==> config.mk <==
export PLATFORM = ihp-sg13g2
export DESIGN_NAME = uart_tx_fifo
export DESIGN_NICKNAME = d
export VERILOG_FILES = /design/src/rtl/uart_tx_fifo.sv
export SDC_FILE = /design/constraint.sdc
export NUM_CORES = 1
export LEC_CHECK = 0
export ABC_AREA = 1
export BUFFER_PORTS_ARGS = -buffer_cell sg13g2_buf_2
export CAP_MARGIN = 20
export CORE_AREA = 18 18 144 147
export DETAILED_ROUTE_END_ITERATION = 10
export DIE_AREA = 0 0 162 165
export GPL_TIMING_DRIVEN = 0
export PLACE_DENSITY_LB_ADDON = 0.08
export SYNTH_ARGS = -nofsm -noshare
export SYNTH_HDL_FRONTEND = slang
export SYNTH_SLANG_ARGS = --single-unit
==> constraint.sdc <==
create_clock -name clk -period 2 [get_ports clk]
set_input_delay 0.6 -clock clk [delete_from_list [all_inputs] [get_ports clk]]
set_output_delay 0.6 -clock clk [all_outputs]
set_load 0.05 [all_outputs]
==> src/rtl/uart_tx_fifo.sv <==
// UART transmitter with a valid/ready input FIFO, runtime baud divisor,
// 5..9 data bits, optional even/odd parity and one or two stop bits.
module uart_tx_fifo #(
  parameter int DATA_W     = 8,
  parameter int FIFO_DEPTH = 4,
  parameter int DIV_W      = 16
) (
  input  logic                          clk,
  input  logic                          rst_n,
  input  logic [DIV_W-1:0]              baud_div,
  input  logic [1:0]                    parity_mode,
  input  logic                          stop2,
  input  logic [DATA_W-1:0]             in_data,
  input  logic                          in_valid,
  output logic                          in_ready,
  output logic                          tx,
  output logic                          busy,
  output logic                          tx_done,
  output logic [$clog2(FIFO_DEPTH):0]   fifo_cnt
);
  localparam int AW = $clog2(FIFO_DEPTH);
  localparam int CW = AW + 1;
  localparam logic [CW-1:0] FULL = CW'(FIFO_DEPTH);
  localparam logic [3:0]    LAST = 4'(DATA_W - 1);

  typedef enum logic [2:0] {IDLE, START, DATA, PARITY, STOP} state_t;

  logic [DATA_W-1:0] mem [FIFO_DEPTH];
  logic [AW-1:0]     wr_ptr, rd_ptr;
  logic              push, pop;

  state_t            state, state_n;
  logic [DATA_W-1:0] data_q, data_n;
  logic [DIV_W-1:0]  div_q, div_n, cnt, cnt_n;
  logic [3:0]        bitcnt, bit_n;
  logic              par_q, par_n, pen_q, pen_n, s2_q, s2_n, tx_n;
  logic              bit_end, start_frame;

  assign in_ready = (fifo_cnt != FULL);
  assign push     = in_valid && in_ready;
  assign busy     = (state != IDLE) || (fifo_cnt != '0);
  assign bit_end  = (cnt == '0);

  always_ff @(posedge clk or negedge rst_n) begin
    if (!rst_n) begin
      wr_ptr   <= '0;
      rd_ptr   <= '0;
      fifo_cnt <= '0;
    end else begin
      if (push) wr_ptr <= wr_ptr + 1'b1;
      if (pop)  rd_ptr <= rd_ptr + 1'b1;
      case ({push, pop})
        2'b10:   fifo_cnt <= fifo_cnt + 1'b1;
        2'b01:   fifo_cnt <= fifo_cnt - 1'b1;
        default: fifo_cnt <= fifo_cnt;
      endcase
    end
  end

  always_ff @(posedge clk) begin
    if (push) mem[wr_ptr] <= in_data;
  end

  // tx_n is the line level for the state being entered, so tx stays registered.
  always_comb begin
    state_n     = state;
    data_n      = data_q;
    div_n       = div_q;
    par_n       = par_q;
    pen_n       = pen_q;
    s2_n        = s2_q;
    bit_n       = bitcnt;
    tx_n        = tx;
    pop         = 1'b0;
    tx_done     = 1'b0;
    start_frame = 1'b0;
    cnt_n       = cnt - 1'b1;
    case (state)
      IDLE: begin
        cnt_n = '0;
        if (fifo_cnt != '0) start_frame = 1'b1;
      end
      START: if (bit_end) begin
        state_n = DATA;
        cnt_n   = div_q;
        bit_n   = '0;
        tx_n    = data_q[0];
      end
      DATA: if (bit_end) begin
        cnt_n = div_q;
        if (bitcnt == LAST) begin
          bit_n = '0;
          if (pen_q) begin
            state_n = PARITY;
            tx_n    = par_q;
          end else begin
            state_n = STOP;
            tx_n    = 1'b1;
          end
        end else begin
          bit_n  = bitcnt + 1'b1;
          data_n = data_q >> 1;
          tx_n   = data_q[1];
        end
      end
      PARITY: if (bit_end) begin
        state_n = STOP;
        cnt_n   = div_q;
        bit_n   = '0;
        tx_n    = 1'b1;
      end
      STOP: if (bit_end) begin
        if (s2_q && bitcnt == '0) begin
          bit_n = 4'd1;
          cnt_n = div_q;
        end else begin
          tx_done = 1'b1;
          if (fifo_cnt != '0) start_frame = 1'b1;
          else begin
            state_n = IDLE;
            tx_n    = 1'b1;
          end
        end
      end
      default: state_n = IDLE;
    endcase
    // Frame start also serves back-to-back frames straight out of STOP.
    if (start_frame) begin
      pop     = 1'b1;
      state_n = START;
      data_n  = mem[rd_ptr];
      par_n   = (^mem[rd_ptr]) ^ parity_mode[1];
      pen_n   = ^parity_mode;
      s2_n    = stop2;
      div_n   = baud_div;
      cnt_n   = baud_div;
      tx_n    = 1'b0;
    end
  end

  always_ff @(posedge clk or negedge rst_n) begin
    if (!rst_n) begin
      state  <= IDLE;
      data_q <= '0;
      div_q  <= '0;
      cnt    <= '0;
      bitcnt <= '0;
      par_q  <= 1'b0;
      pen_q  <= 1'b0;
      s2_q   <= 1'b0;
      tx     <= 1'b1;
    end else begin
      state  <= state_n;
      data_q <= data_n;
      div_q  <= div_n;
      cnt    <= cnt_n;
      bitcnt <= bit_n;
      par_q  <= par_n;
      pen_q  <= pen_n;
      s2_q   <= s2_n;
      tx     <= tx_n;
    end
  end
endmodule

# --- Word-level counts from Yosys, hierarchy flattened ---
# Memories as Yosys holds them, arrays and structs flattened.
# Cells that the tools add are included.
# Widths: inputs -> output; s select.
totals:
  register_bits: 58
  latchBits: 0
  mem_bits_rw: 32
  mem_bits_ro: 0
  inputBits: 30
  mem_count: 1
memory_table:
  columns: ["memory", "depth", "word_bits", "rd", "rd_ports_with_merged_regs", "write_ports", "line_no", "text"]
  rows:
  - ["mem", 4, 8, 1, 0, 1, "28", "logic [DATA_W-1:0] mem [FIFO_DEPTH];"]
classes:
  n_addsub: 6
  n_mul: 0
  n_div: 0
  magnitude_cmp: 0
  n_eq_ne: 21
  shift: 0
  mux: 46
  bitwise_logic: 1
  n_reduce_logical: 21
op_table:
  columns: ["cell", "n"]
  rows:
  - ["$mux 16", 4]
  - ["$pmux 16 s3", 1]
  - ["$mux 8", 4]
  - ["$mux 3", 9]
  - ["$ne 3x3->1 const B", 8]
  - ["$mux 4", 5]
  - ["$mux 1", 18]
  - ["$logic_not 16->1", 1]
  - ["$sub 16x1->16 const B", 1]
  - ["$pmux 3 s5", 1]
  - ["$pmux 4 s3", 1]
  - ["$ne 2x2->1 const B", 5]
  - ["$reduce_bool 3->1", 3]
  - ["$reduce_and 8->1", 1]
  - ["$reduce_xor 8->1", 1]
  - ["$reduce_and 7->1", 1]
  - ["$eq 3x2->1 const B", 2]
  - ["$pmux 3 s2", 1]
  - ["$reduce_bool 2->1", 3]
  - ["$reduce_and 5->1", 1]
  - ["$reduce_bool 5->1", 1]
  - ["$add 2x1->2 const B", 2]
  - ["$add 4x1->4 const B", 1]
  - ["$eq 4x3->1 const B", 1]
  - ["other kinds (18)", 19]

# --- Logic depth before layout (Yosys ltp) ---
# Gate-level depths: netlist (run 1).
depth:
  word_depth: 8
  ltp_mapped: 15
  mapped_depth_nobuf: 14

# --- Worst setup path before layout (run 1) ---
# No wires, ideal clock.
synth_path:
  path_kind: "register -> output"
  start: "register cnt[0]"
  end: "output tx_done"
  arrival_time_ps: 1573
  slack_ps: -173
  stages_incl_launch_ff: 10
  path_cell_list: "dfrbpq_1 -> nor2_2 -> nand4_1 -> nor3_2 -> nand3_1 -> nor3_2 -> nand3_1 -> nor3_2 -> nand3_1 -> inv_1"
synth_between:
  elab_chain_cells: 3
synth_rtl:
  columns: ["element", "line_no", "text"]
  rows:
  - ["start: declaration", "34", "logic [DIV_W-1:0] div_q, div_n, cnt, cnt_n;"]
  - ["start signal: assignment", "156", "cnt <= cnt_n;"]
  - ["$logic_not 16->1", "42", "assign bit_end = (cnt == '0);"]
  - ["$mux 1", "112", "STOP: if (bit_end) begin"]
  - ["$mux 1", "78", "case (state)"]
  - ["end: declaration", "18", "output logic tx_done,"]
# No other way between the ends.

# --- Worst setup path in the final report (run 1) ---
layout_path:
  start: "register cnt[1]"
  end: "output tx_done"
# The elaborated chain is that of the path after synthesis.

==> results of run 1 <==
[worst min path at each step]
| stage | startpoint | end | slack [ps] | depth (start not counted) |
|---|---|---|---|---|
| after floorplan | bitcnt[3] | bitcnt[3] | 260 | 2 |
| after global placement | bitcnt[3] | bitcnt[3] | 270 | 2 |
| after detailed placement | bitcnt[3] | bitcnt[3] | 280 | 2 |
| after CTS | bitcnt[3] | bitcnt[3] | 290 | 2 |
| after global routing | mem[3][5] | mem[3][5] | 300 | 2 |
| final | mem[2][1] | mem[2][1] | 290 | 2 |
[flip-flops by register name (all words and copies together) (netlist names)]
register,count
bitcnt,4
cnt,16
data_q,8
div_q,16
fifo_cnt,3
mem,32
par_q,1
pen_q,1
rd_ptr,2
s2_q,1
state,3
tx,1
wr_ptr,2
[power by group]
| part | total, mW | internal (mW) | switching, mW |
|---|---|---|---|
| clock | 1.08 | 0.613 | 0.462 |
| combinational | 3.29 | 1.63 | 1.66 |
| sequential | 3.88 | 3.60 | 0.283 |
[worst min-delay path, cell delays in order, from the launching register on]
cell	delay [ps]
dfrbpq_1	180
nand2_1	40
o21ai_1	40
[layer usage]
metal / wire, um / up-vias / track usage
Metal1: - / 2176 / -
Metal2: 9530 / 1828 / 0.238
Metal3: 6310 / 58 / 0.121
Metal4: 377 / 3 / 0.00278
Metal5: 21 / - / 0
[what timing repair did]
item | 4_1_cts | 5_1_grt
pin swaps | 16 | 13
endpoints found under the setup margin | 57 | 57
resized for setup | 68 | 20
setup buffers | 95 | 9
hold endpoints to repair | 0 | 0
[cell type report]
type	count	area, sq um	share of cell area
Multi-Input combinational cell	368	3360	0.315
Inverter	66	374	0.0350
Clock buffer	17	392	0.0367
Sequential cell	90	4410	0.414
Buffer	26	457	0.0428
Tie cell	32	232	0.0218
Clock inverter	6	32.7	0.00306
Timing Repair Buffer	124	1400	0.132
[logic make-up (layout without fill, tap and decap cells)]
logic type | count (synthesis) | after routing | share of synthesized area
mux | 2 | 2 | 0.00432
flops | 90 | 90 | 0.525
simple gates | 235 | 235 | 0.231
buf+inv | 92 | 239 | 0.0825
xor+xnor | 21 | 21 | 0.0363
compound gates | 110 | 110 | 0.120
other cells | 1 | 32 | 0.000864
[cells in the final DEF, fill, tap and decap left out, drive strengths merged, types with 10 or more instances in the layout]
cell type,n
buf,167
nand2,120
dfrbpq,90
o21ai,79
inv,72
nand3,50
tiehi,32
a21oi,28
nor2b,27
xnor2,17
nor2,16
nor3,10
[per-stage QoR]
| step | utilization | worst slack (ps) | instances |
|---|---|---|---|
| detailed placement | 0.585 | -811 | 648 |
| global placement | 0.571 | -464 | 618 |
| floorplan | - | -128 | 582 |
| CTS | 0.680 | -411 | 744 |
| finish | 0.680 | -386 | 729 |
| global route | 0.680 | -528 | 729 |
==> results by group, run 1 <==
Setup path
  • Worst reg-to-reg setup slack: -140 ps
  • Setup crit end: tx_done
  • Critical path fanouts, max: 2
  • Worst Path Required: 1400 ps
  • CP peak stage delay: 190 ps
  • Crit path depth: 12
  • Worst EP arrival: 1790 ps
  • Slowest CP cell: dfrbpq_2
  • Reg2reg end: cnt[14]
  • WP buf/inv: 4
  • Worst setup path start: cnt[1]
  • Critical path cell sequence: nor2_2 > nand4_1 > buf_1 > nor3_2 > buf_1 > nand3_1 > nor3_2 > nand3_1 > nor3_2 > nand3_1 > inv_2 > buf_8
  • Crit Path Category: register to output pin
  • Reg-to-Reg Start: cnt[1]
  • Crit end category: output pin
  • Startpoint class of the critical path: register
  • CP top delay family: simple AND/OR/NAND/NOR gates
  • Reg2Reg Depth: 21

Floorplan
  • Die extent in y: 165 um
  • Core area: 0.0157 sq mm
  • Row count: 33
  • DIE AREA: 0.0267 sq mm
  • Number of well taps: 0
  • Top-Level Pins: 37
  • Initial core utilization: 0.535
  • Chip Width: 162 um

Timing
  • Fin. Hold Viols: 0
  • Worst-Margin Slew: 282 ps
  • Period utilization: 1.19
  • Clk_skew: 7.28 ps
  • Fin. max-slew vios: 0
  • WHS: 290 ps
  • Fmax: 0.419 GHz
  • RSZ-0062 raised after global routing: true
  • Final Setup Violations: 47
  • Final worst slack: -386 ps
  • TNS Setup: -3750 ps
  • Slew Limit Headroom: 0.887
  • Tmin final: 2390 ps
  • Max-fanout violation count: 1

Place
  • DP Area: 0.00917 sq mm
  • Dpl hpwl: 11300 um
  • Port Buf Inserts: 36
  • Final Wtd Congestion: 0.460

Global route
  • Vias in the first global route: 4238
  • Total gr overflow: 0
  • Initial antenna violation count: 0
  • Total track usage: 0.0866
  • Pin count of the biggest net entering global routing: 17
  • First-pass GRT wire length: 26300 um

Pwr
  • Maximum VDD drop: 18.7 mV
  • Pwr dens: 773 mW/mm^2
  • Final Total Pwr: 8.24 mW
  • Static leakage: 393 nW

Status
  • Outcome: finished with violations
  • Failing checks: max-fanout violations, negative setup slack

Detailed routing
  • Post-DRT Antenna Nets: 0
  • DRC violations left: 0
  • Via density: 5.58
  • Pre-antenna DRT Iters: 4
  • Routed len/inst: 22.3 um
  • Detailed Route WL: 16200 um
  • DR iter-0 viols: 180
  • Via Count: 4065

Synth
  • Cells after Synth: 551
  • Cell Area, Synth: 0.00840 sq mm
  • Netlist cell types: 26
  • Synth area leaders: dfrbpq_1 52%, nand2_1 10%, o21ai_1 8.5%, nand3_1 5.4%, inv_1 4.1%
  • Count leader, synth: nand2_1
  • Seq/Total Area, Yosys: 0.525
  • Ys flop type: dfrbpq_1
  • Share of the synthesized area in the top cell type: 0.525
  • Average cell area after synthesis: 15.2 sq um
  • Biggest area consumer among synthesized cells: dfrbpq_1
  • Flop and latch count out of synthesis: 90
  • Post-synth top cells: 116 x nand2_1, 90 x dfrbpq_1, 79 x o21ai_1
  • Synth warnings: 1

Clocking
  • H-Tree Depth: 4
  • CTS sink cnt: 90
  • CTS Buffer Depth: 2
  • CTS tree: done
  • Clock tree root buffer cell: buf_4
  • Clk slew on worst S/H paths: 40 ps
  • Total CTS buffers: 17
  • Hold buffer count at cts: 0
  • Clock Latency Late Sink: 340 ps

Finish
  • Area delta synth->final: 27.0%
  • Filler cells: 750
  • Ant diodes: 0
  • NumNets Final: 755
  • Final instance area: 0.0107 sq mm
  • Proportion of layout cells with a drive suffix above 1: 0.169

Job
  • Max-Cap Viols: 0

Worst hold path
  • HP Class: register to register
Note: power is estimated with default switching activity, not from simulation.
==> run 2: changes to the inputs <==
CELL_PAD_IN_SITES_DETAIL_PLACEMENT = 1   (was default)
CELL_PAD_IN_SITES_GLOBAL_PLACEMENT = 2   (was default)
CORE_AREA = 18 18 172 175   (was 18 18 144 147)
DIE_AREA = 0 0 190 193   (was 0 0 162 165)
==> run 2 against run 1 <==
Effect of this change:
- the run still ends with max-fanout violations, negative setup slack unresolved
- routed wire length increased by 16%
- utilization is 19 points lower
- final cell count increased by 0.96%
- non-clock buffer count increased by 7
- largest cell class unchanged
==> results by group, run 2 (synthesized netlist as in run 1, its figures left out) <==
Setup path
  • Worst EP arrival: 1720 ps
  • Startpoint class of the critical path: register
  • Worst Path Required: 1400 ps
  • Worst reg-to-reg setup slack: -130 ps
  • Reg2Reg Depth: 18
  • Critical path fanouts, max: 3
  • Critical path cell sequence: inv_1 > nand4_1 > nor3_2 > nand3_1 > buf_2 > nor3_2 > nand3_1 > nor3_2 > nand3_1 > inv_2 > buf_8
  • Crit end category: output pin
  • CP peak stage delay: 190 ps
  • Reg-to-Reg Start: cnt[3]
  • Slowest CP cell: dfrbpq_1
  • Crit Path Category: register to output pin
  • Reg2reg end: par_q

Finish
  • Max reg flops: 32
  • Ant diodes: 0
  • Area delta synth->final: 38.9%
  • NumNets Final: 762
  • Commonest non-fill, non-tap cell in the layout: dfrbpq_1
  • Final instance area: 0.0117 sq mm
  • Largest regs: mem: 32 flops, cnt: 16 flops, div_q: 16 flops
  • Final core occ: 0.490
  • Proportion of layout cells with a drive suffix above 1: 0.226
  • Largest Register: mem
  • Most frequent cells in the layout: 88 x dfrbpq_1, 83 x nand2_1, 79 x o21ai_1

Global route
  • Pin count of the biggest net entering global routing: 17
  • Total gr overflow: 0
  • Initial antenna violation count: 0
  • Vias in the first global route: 4475
  • First-pass GRT wire length: 29600 um
  • Total track usage: 0.0724

Pwr
  • Sequential Power Share: 0.403
  • Internal: 6.90 mW
  • Clock power frac: 0.185
  • Gate power share: 0.412
  • Switching Share: 0.284
  • Static leakage: 785 nW
  • Maximum VDD drop: 9.49 mV
  • NetSw: 2.74 mW
  • Pwr dens: 826 mW/mm^2

Timing
  • Tmin final: 2320 ps
  • Clk_skew: 4.22 ps
  • WHS: 290 ps
  • Final worst slack: -318 ps
  • Fin. Hold Viols: 0
  • Max-fanout violation count: 1
  • Final Setup Violations: 50
  • Fmax: 0.431 GHz
  • Worst-Margin Slew: 304 ps
  • Fin. max-slew vios: 0
  • Slew Limit Headroom: 0.879
  • Period utilization: 1.16
  • RSZ-0062 raised after global routing: true

Detailed routing
  • DRC violations left: 0
  • Post-DRT Antenna Nets: 0
  • Via density: 5.55
  • Detailed Route WL: 18800 um
  • Via Count: 4087
  • DR iter-0 viols: 174
  • Metal3 wire len: 7430 um
  • Routed len/inst: 25.5 um
  • Pre-antenna DRT Iters: 4
  • Metal4 routed WL: 254 um
  • DRT Metal2 WL: 11100 um

Clocking
  • CTS Buffer Depth: 2
  • CTS sink cnt: 90
  • CTS tree: done
  • Hold buffer count at cts: 0
  • Clk slew on worst S/H paths: 30 ps
  • Clock Latency Late Sink: 300 ps
  • Total CTS buffers: 17
  • Clock tree root buffer cell: buf_8
  • H-Tree Depth: 4

Place
  • DP Area: 0.00917 sq mm
  • Dpl hpwl: 13400 um
  • Port Buf Inserts: 36
  • Final Wtd Congestion: 0.461

Worst hold path
  • HP Class: register to register
  • Hold Path Sink: mem[0][1]
  • Hold_sp: mem[0][1]
  • Hold depth: 2

Job
  • Max-Cap Viols: 0

Floorplan
  • DIE AREA: 0.0367 sq mm
  • Top-Level Pins: 37
  • Chip Width: 190 um
  • Core area: 0.0238 sq mm
  • Die extent in y: 193 um
  • Initial core utilization: 0.353
  • Row count: 41
  • Number of well taps: 0

Status
  • Failing checks: max-fanout violations, negative setup slack
  • Outcome: finished with violations
==> run 2: what timing repair did <==
item | CTS | global route
resized for setup | 116 | 49
endpoints found under the setup margin | 57 | 57
pin swaps | 16 | 19
setup buffers | 79 | 17
==> run 2: per-layer routing <==
metal / share of wire / track usage
Metal5: 0 / 0
Metal4: 0.014 / 0.00162
Metal3: 0.40 / 0.105
Metal2: 0.59 / 0.194
==> run 2: stage by stage <==
| stage | worst slack, ps | setup TNS, ps | std cells | total power, mW |
|---|---|---|---|---|
| floorplan | -128 | -128 | 582 | 5.77 |
| global placement | -519 | -24130 | 618 | 6.38 |
| detailed placement | -944 | -41740 | 648 | 6.56 |
| CTS | -408 | -10690 | 741 | 9.59 |
| global route | -514 | -15800 | 736 | 10.2 |
| finish | -318 | -3860 | 736 | 9.63 |
==> run 2: worst max path at each step <==
| stage | start | end | slack, ps | cells past startpoint |
|---|---|---|---|---|
| global route | cnt[1] | tx_done | -510 | 11 |
| finish | cnt[3] | tx_done | -320 | 11 |
| detailed placement | cnt[0] | cnt[6] | -940 | 16 |
| global placement | cnt[0] | tx_done | -520 | 10 |
| CTS | cnt[0] | tx_done | -410 | 10 |
| floorplan | cnt[0] | tx_done | -130 | 9 |
==> run 2: final cells by class <==
type                    instances  area (sq um)
flip-flops and latches         90          4410
clock inverters                 6          32.7
clock buffers                  17           749
tie cells                      32           232
fillers                      1608         12100
plain buffers                  23           452
repair buffers                134          1910
inverters                      66           397
multi-input cells             368          3480
==> run 2: power groups by stage <==
stage | registers [mW] | logic [mW] | clock network, mW
after floorplan | 3.87 | 1.90 | 0
after global placement | 3.88 | 2.50 | 0
after detailed placement | 3.90 | 2.66 | 0
after CTS | 3.88 | 3.90 | 1.81
after global routing | 3.94 | 4.37 | 1.89
final | 3.88 | 3.97 | 1.78
==> run 2: critical path: cells and delay by family, from the launching register on <==
kind | cells | cell delay (ps)
AND/OR/NAND/NOR | 7 | 910
buffers and inverters | 4 | 300
flip-flops | 1 | 190
==> run 3: changes to the inputs <==
BUFFER_PORTS_ARGS = default   (was -buffer_cell sg13g2_buf_2)
CORE_AREA = 18 18 170 173   (was 18 18 172 175)
DIE_AREA = 0 0 188 191   (was 0 0 190 193)
DONT_BUFFER_PORTS = 1   (was default)
==> run 3 against run 2 <==
Effect of this change:
- the run still ends with max-fanout violations, negative setup slack unresolved
- sequential share of layout area rose by 1.2 points
- die area shrank 2.1%
- hold slack worse by 1.9 ps
- utilization up 0.33 points
- sequential power grew 2%
- critical path type unchanged
- clock power about the same
- total power fell by 1.6%
- routed wire length up 0.52%
- global-route usage about the same
- fmax shrank 0.85%
- non-clock buffer count shrank 31
==> results by group, run 3 (synthesized netlist as in run 1, its figures left out) <==
Global route
  • Pin count of the biggest net entering global routing: 59
  • First-pass GRT wire length: 29000 um
  • Total gr overflow: 0
  • Total track usage: 0.0723
  • Initial antenna violation count: 0
  • Vias in the first global route: 4252

Timing
  • Final worst slack: -338 ps
  • Slew Limit Headroom: 0.869
  • Clk_skew: 9.38 ps
  • Final Setup Violations: 51
  • Tmin final: 2340 ps
  • RSZ-0062 raised after global routing: true
  • TNS Setup: -3320 ps
  • Max-fanout violation count: 1
  • Worst-Margin Slew: 327 ps
  • Fin. max-slew vios: 0
  • Fin. Hold Viols: 0
  • Period utilization: 1.17
  • Fmax: 0.428 GHz

Clocking
  • CTS tree: done
  • Clock tree root buffer cell: buf_8
  • Hold buffer count at cts: 0
  • CTS Buffer Depth: 2
  • Clk slew on worst S/H paths: 30 ps
  • CTS sink cnt: 90
  • H-Tree Depth: 4
  • Total CTS buffers: 17
  • Clock Latency Late Sink: 300 ps

Detailed routing
  • Post-DRT Antenna Nets: 0
  • Routed len/inst: 26.8 um
  • DRC violations left: 0
  • Detailed Route WL: 18900 um
  • Via Count: 4034
  • Via density: 5.72
  • DR iter-0 viols: 137
  • Pre-antenna DRT Iters: 4

Pwr
  • Static leakage: 751 nW
  • Maximum VDD drop: 9.44 mV
  • Final Total Pwr: 9.48 mW
  • Pwr dens: 838 mW/mm^2

Finish
  • Max reg flops: 32
  • Area delta synth->final: 34.8%
  • Proportion of layout cells with a drive suffix above 1: 0.199
  • Ant diodes: 0
  • Sequential standard cell area: 0.00441 sq mm
  • Commonest non-fill, non-tap cell in the layout: dfrbpq_1
  • Largest Register: mem
  • Multi-input logic area: 0.00351 sq mm
  • Most frequent cells in the layout: 88 x dfrbpq_1, 79 x o21ai_1, 78 x nand2_1
  • NumNets Final: 731
  • Largest regs: mem: 32 flops, cnt: 16 flops, div_q: 16 flops
  • Filler cells: 1550

Setup path
  • Worst Path Required: 1400 ps
  • Crit Path Category: register to output pin
  • Critical path cell sequence: nor2_2 > nand4_1 > nor3_2 > nand3_1 > buf_2 > nor3_2 > nand3_1 > nor3_2 > nand3_1 > buf_2 > inv_8
  • Crit end category: output pin
  • Critical path fanouts, max: 2
  • Startpoint class of the critical path: register
  • Slowest CP cell: nand4_1
  • Worst EP arrival: 1740 ps
  • Reg2Reg Depth: 25
  • CP peak stage delay: 190 ps

Floorplan
  • Chip Width: 188 um
  • Row count: 40
  • DIE AREA: 0.0359 sq mm
  • Core area: 0.0229 sq mm
  • Die extent in y: 191 um
  • Top-Level Pins: 37
  • Number of well taps: 0
  • Initial core utilization: 0.366

Place
  • Dpl hpwl: 12500 um
  • Port Buf Inserts: 0
  • Final Wtd Congestion: 0.463

Job
  • Max-Cap Viols: 0

Worst hold path
  • HP Class: register to register
  • Hold depth: 2

Status
  • Outcome: finished with violations
  • Failing checks: max-fanout violations, negative setup slack
-- run 3: timing repair --
item / CTS / global route
endpoints found under the setup margin: 83 / 83
pin swaps: 14 / 31
cloned: 0 / 0
gates resized for setup: 63 / 100
setup buffers: 55 / 49
-- run 3: final timing paths --
check                          start          end  slack, ps
setup / recovery              cnt[1]      tx_done       -340
hold / removal             mem[2][0]    mem[2][0]        290
setup reg to reg              cnt[1]      cnt[12]       -320
hold reg to reg            mem[2][0]    mem[2][0]        290
max in group asynchronous      rst_n     div_q[4]       1510
min in group asynchronous      rst_n  fifo_cnt[0]        400
-- run 3: routing by layer --
| metal | track usage | vias to the layer above | routed length, um |
|---|---|---|---|
| Metal1 | - | 2118 | - |
| Metal2 | 0.200 | 1861 | 11000 |
| Metal3 | 0.100 | 55 | 7500 |
| Metal4 | 0.00226 | 0 | 361 |
| Metal5 | 0 | - | 0 |
-- run 3: layout make-up --
cell class                 count  area share
sequential                    90       0.390
multi-input combinational    368       0.310
timing repair buffer         100       0.128
clock buffer                  17      0.0662
buffer                        26      0.0481
inverter                      66      0.0345
tie                           32      0.0205
clock inverter                 6     0.00289
-- run 3: critical path, delay by kind of cell (launching register included) --
kind | cells | cell delay, ps
and+or+nand+nor | 8 | 980
buffers and inverters | 3 | 270
DFF | 1 | 180
-- run 3: metrics by stage --
step	util	cell area [sq um]	cells	hold WS, ps	setup WS (ps)
final	0.494	11300	705	288	-338
after global routing	0.494	11300	705	303	-576
after CTS	0.452	10400	680	291	-360
after detailed placement	0.383	8780	603	281	-843
after global placement	0.376	8630	582	272	-460
after floorplan	-	8630	582	260	-128
-- run 3: power by group --
group	internal [mW]	switching [mW]	total, mW
Sequential	3.60	0.343	3.94
Combinational	1.98	1.77	3.75
Clock	1.21	0.577	1.78
Total	6.79	2.69	9.48
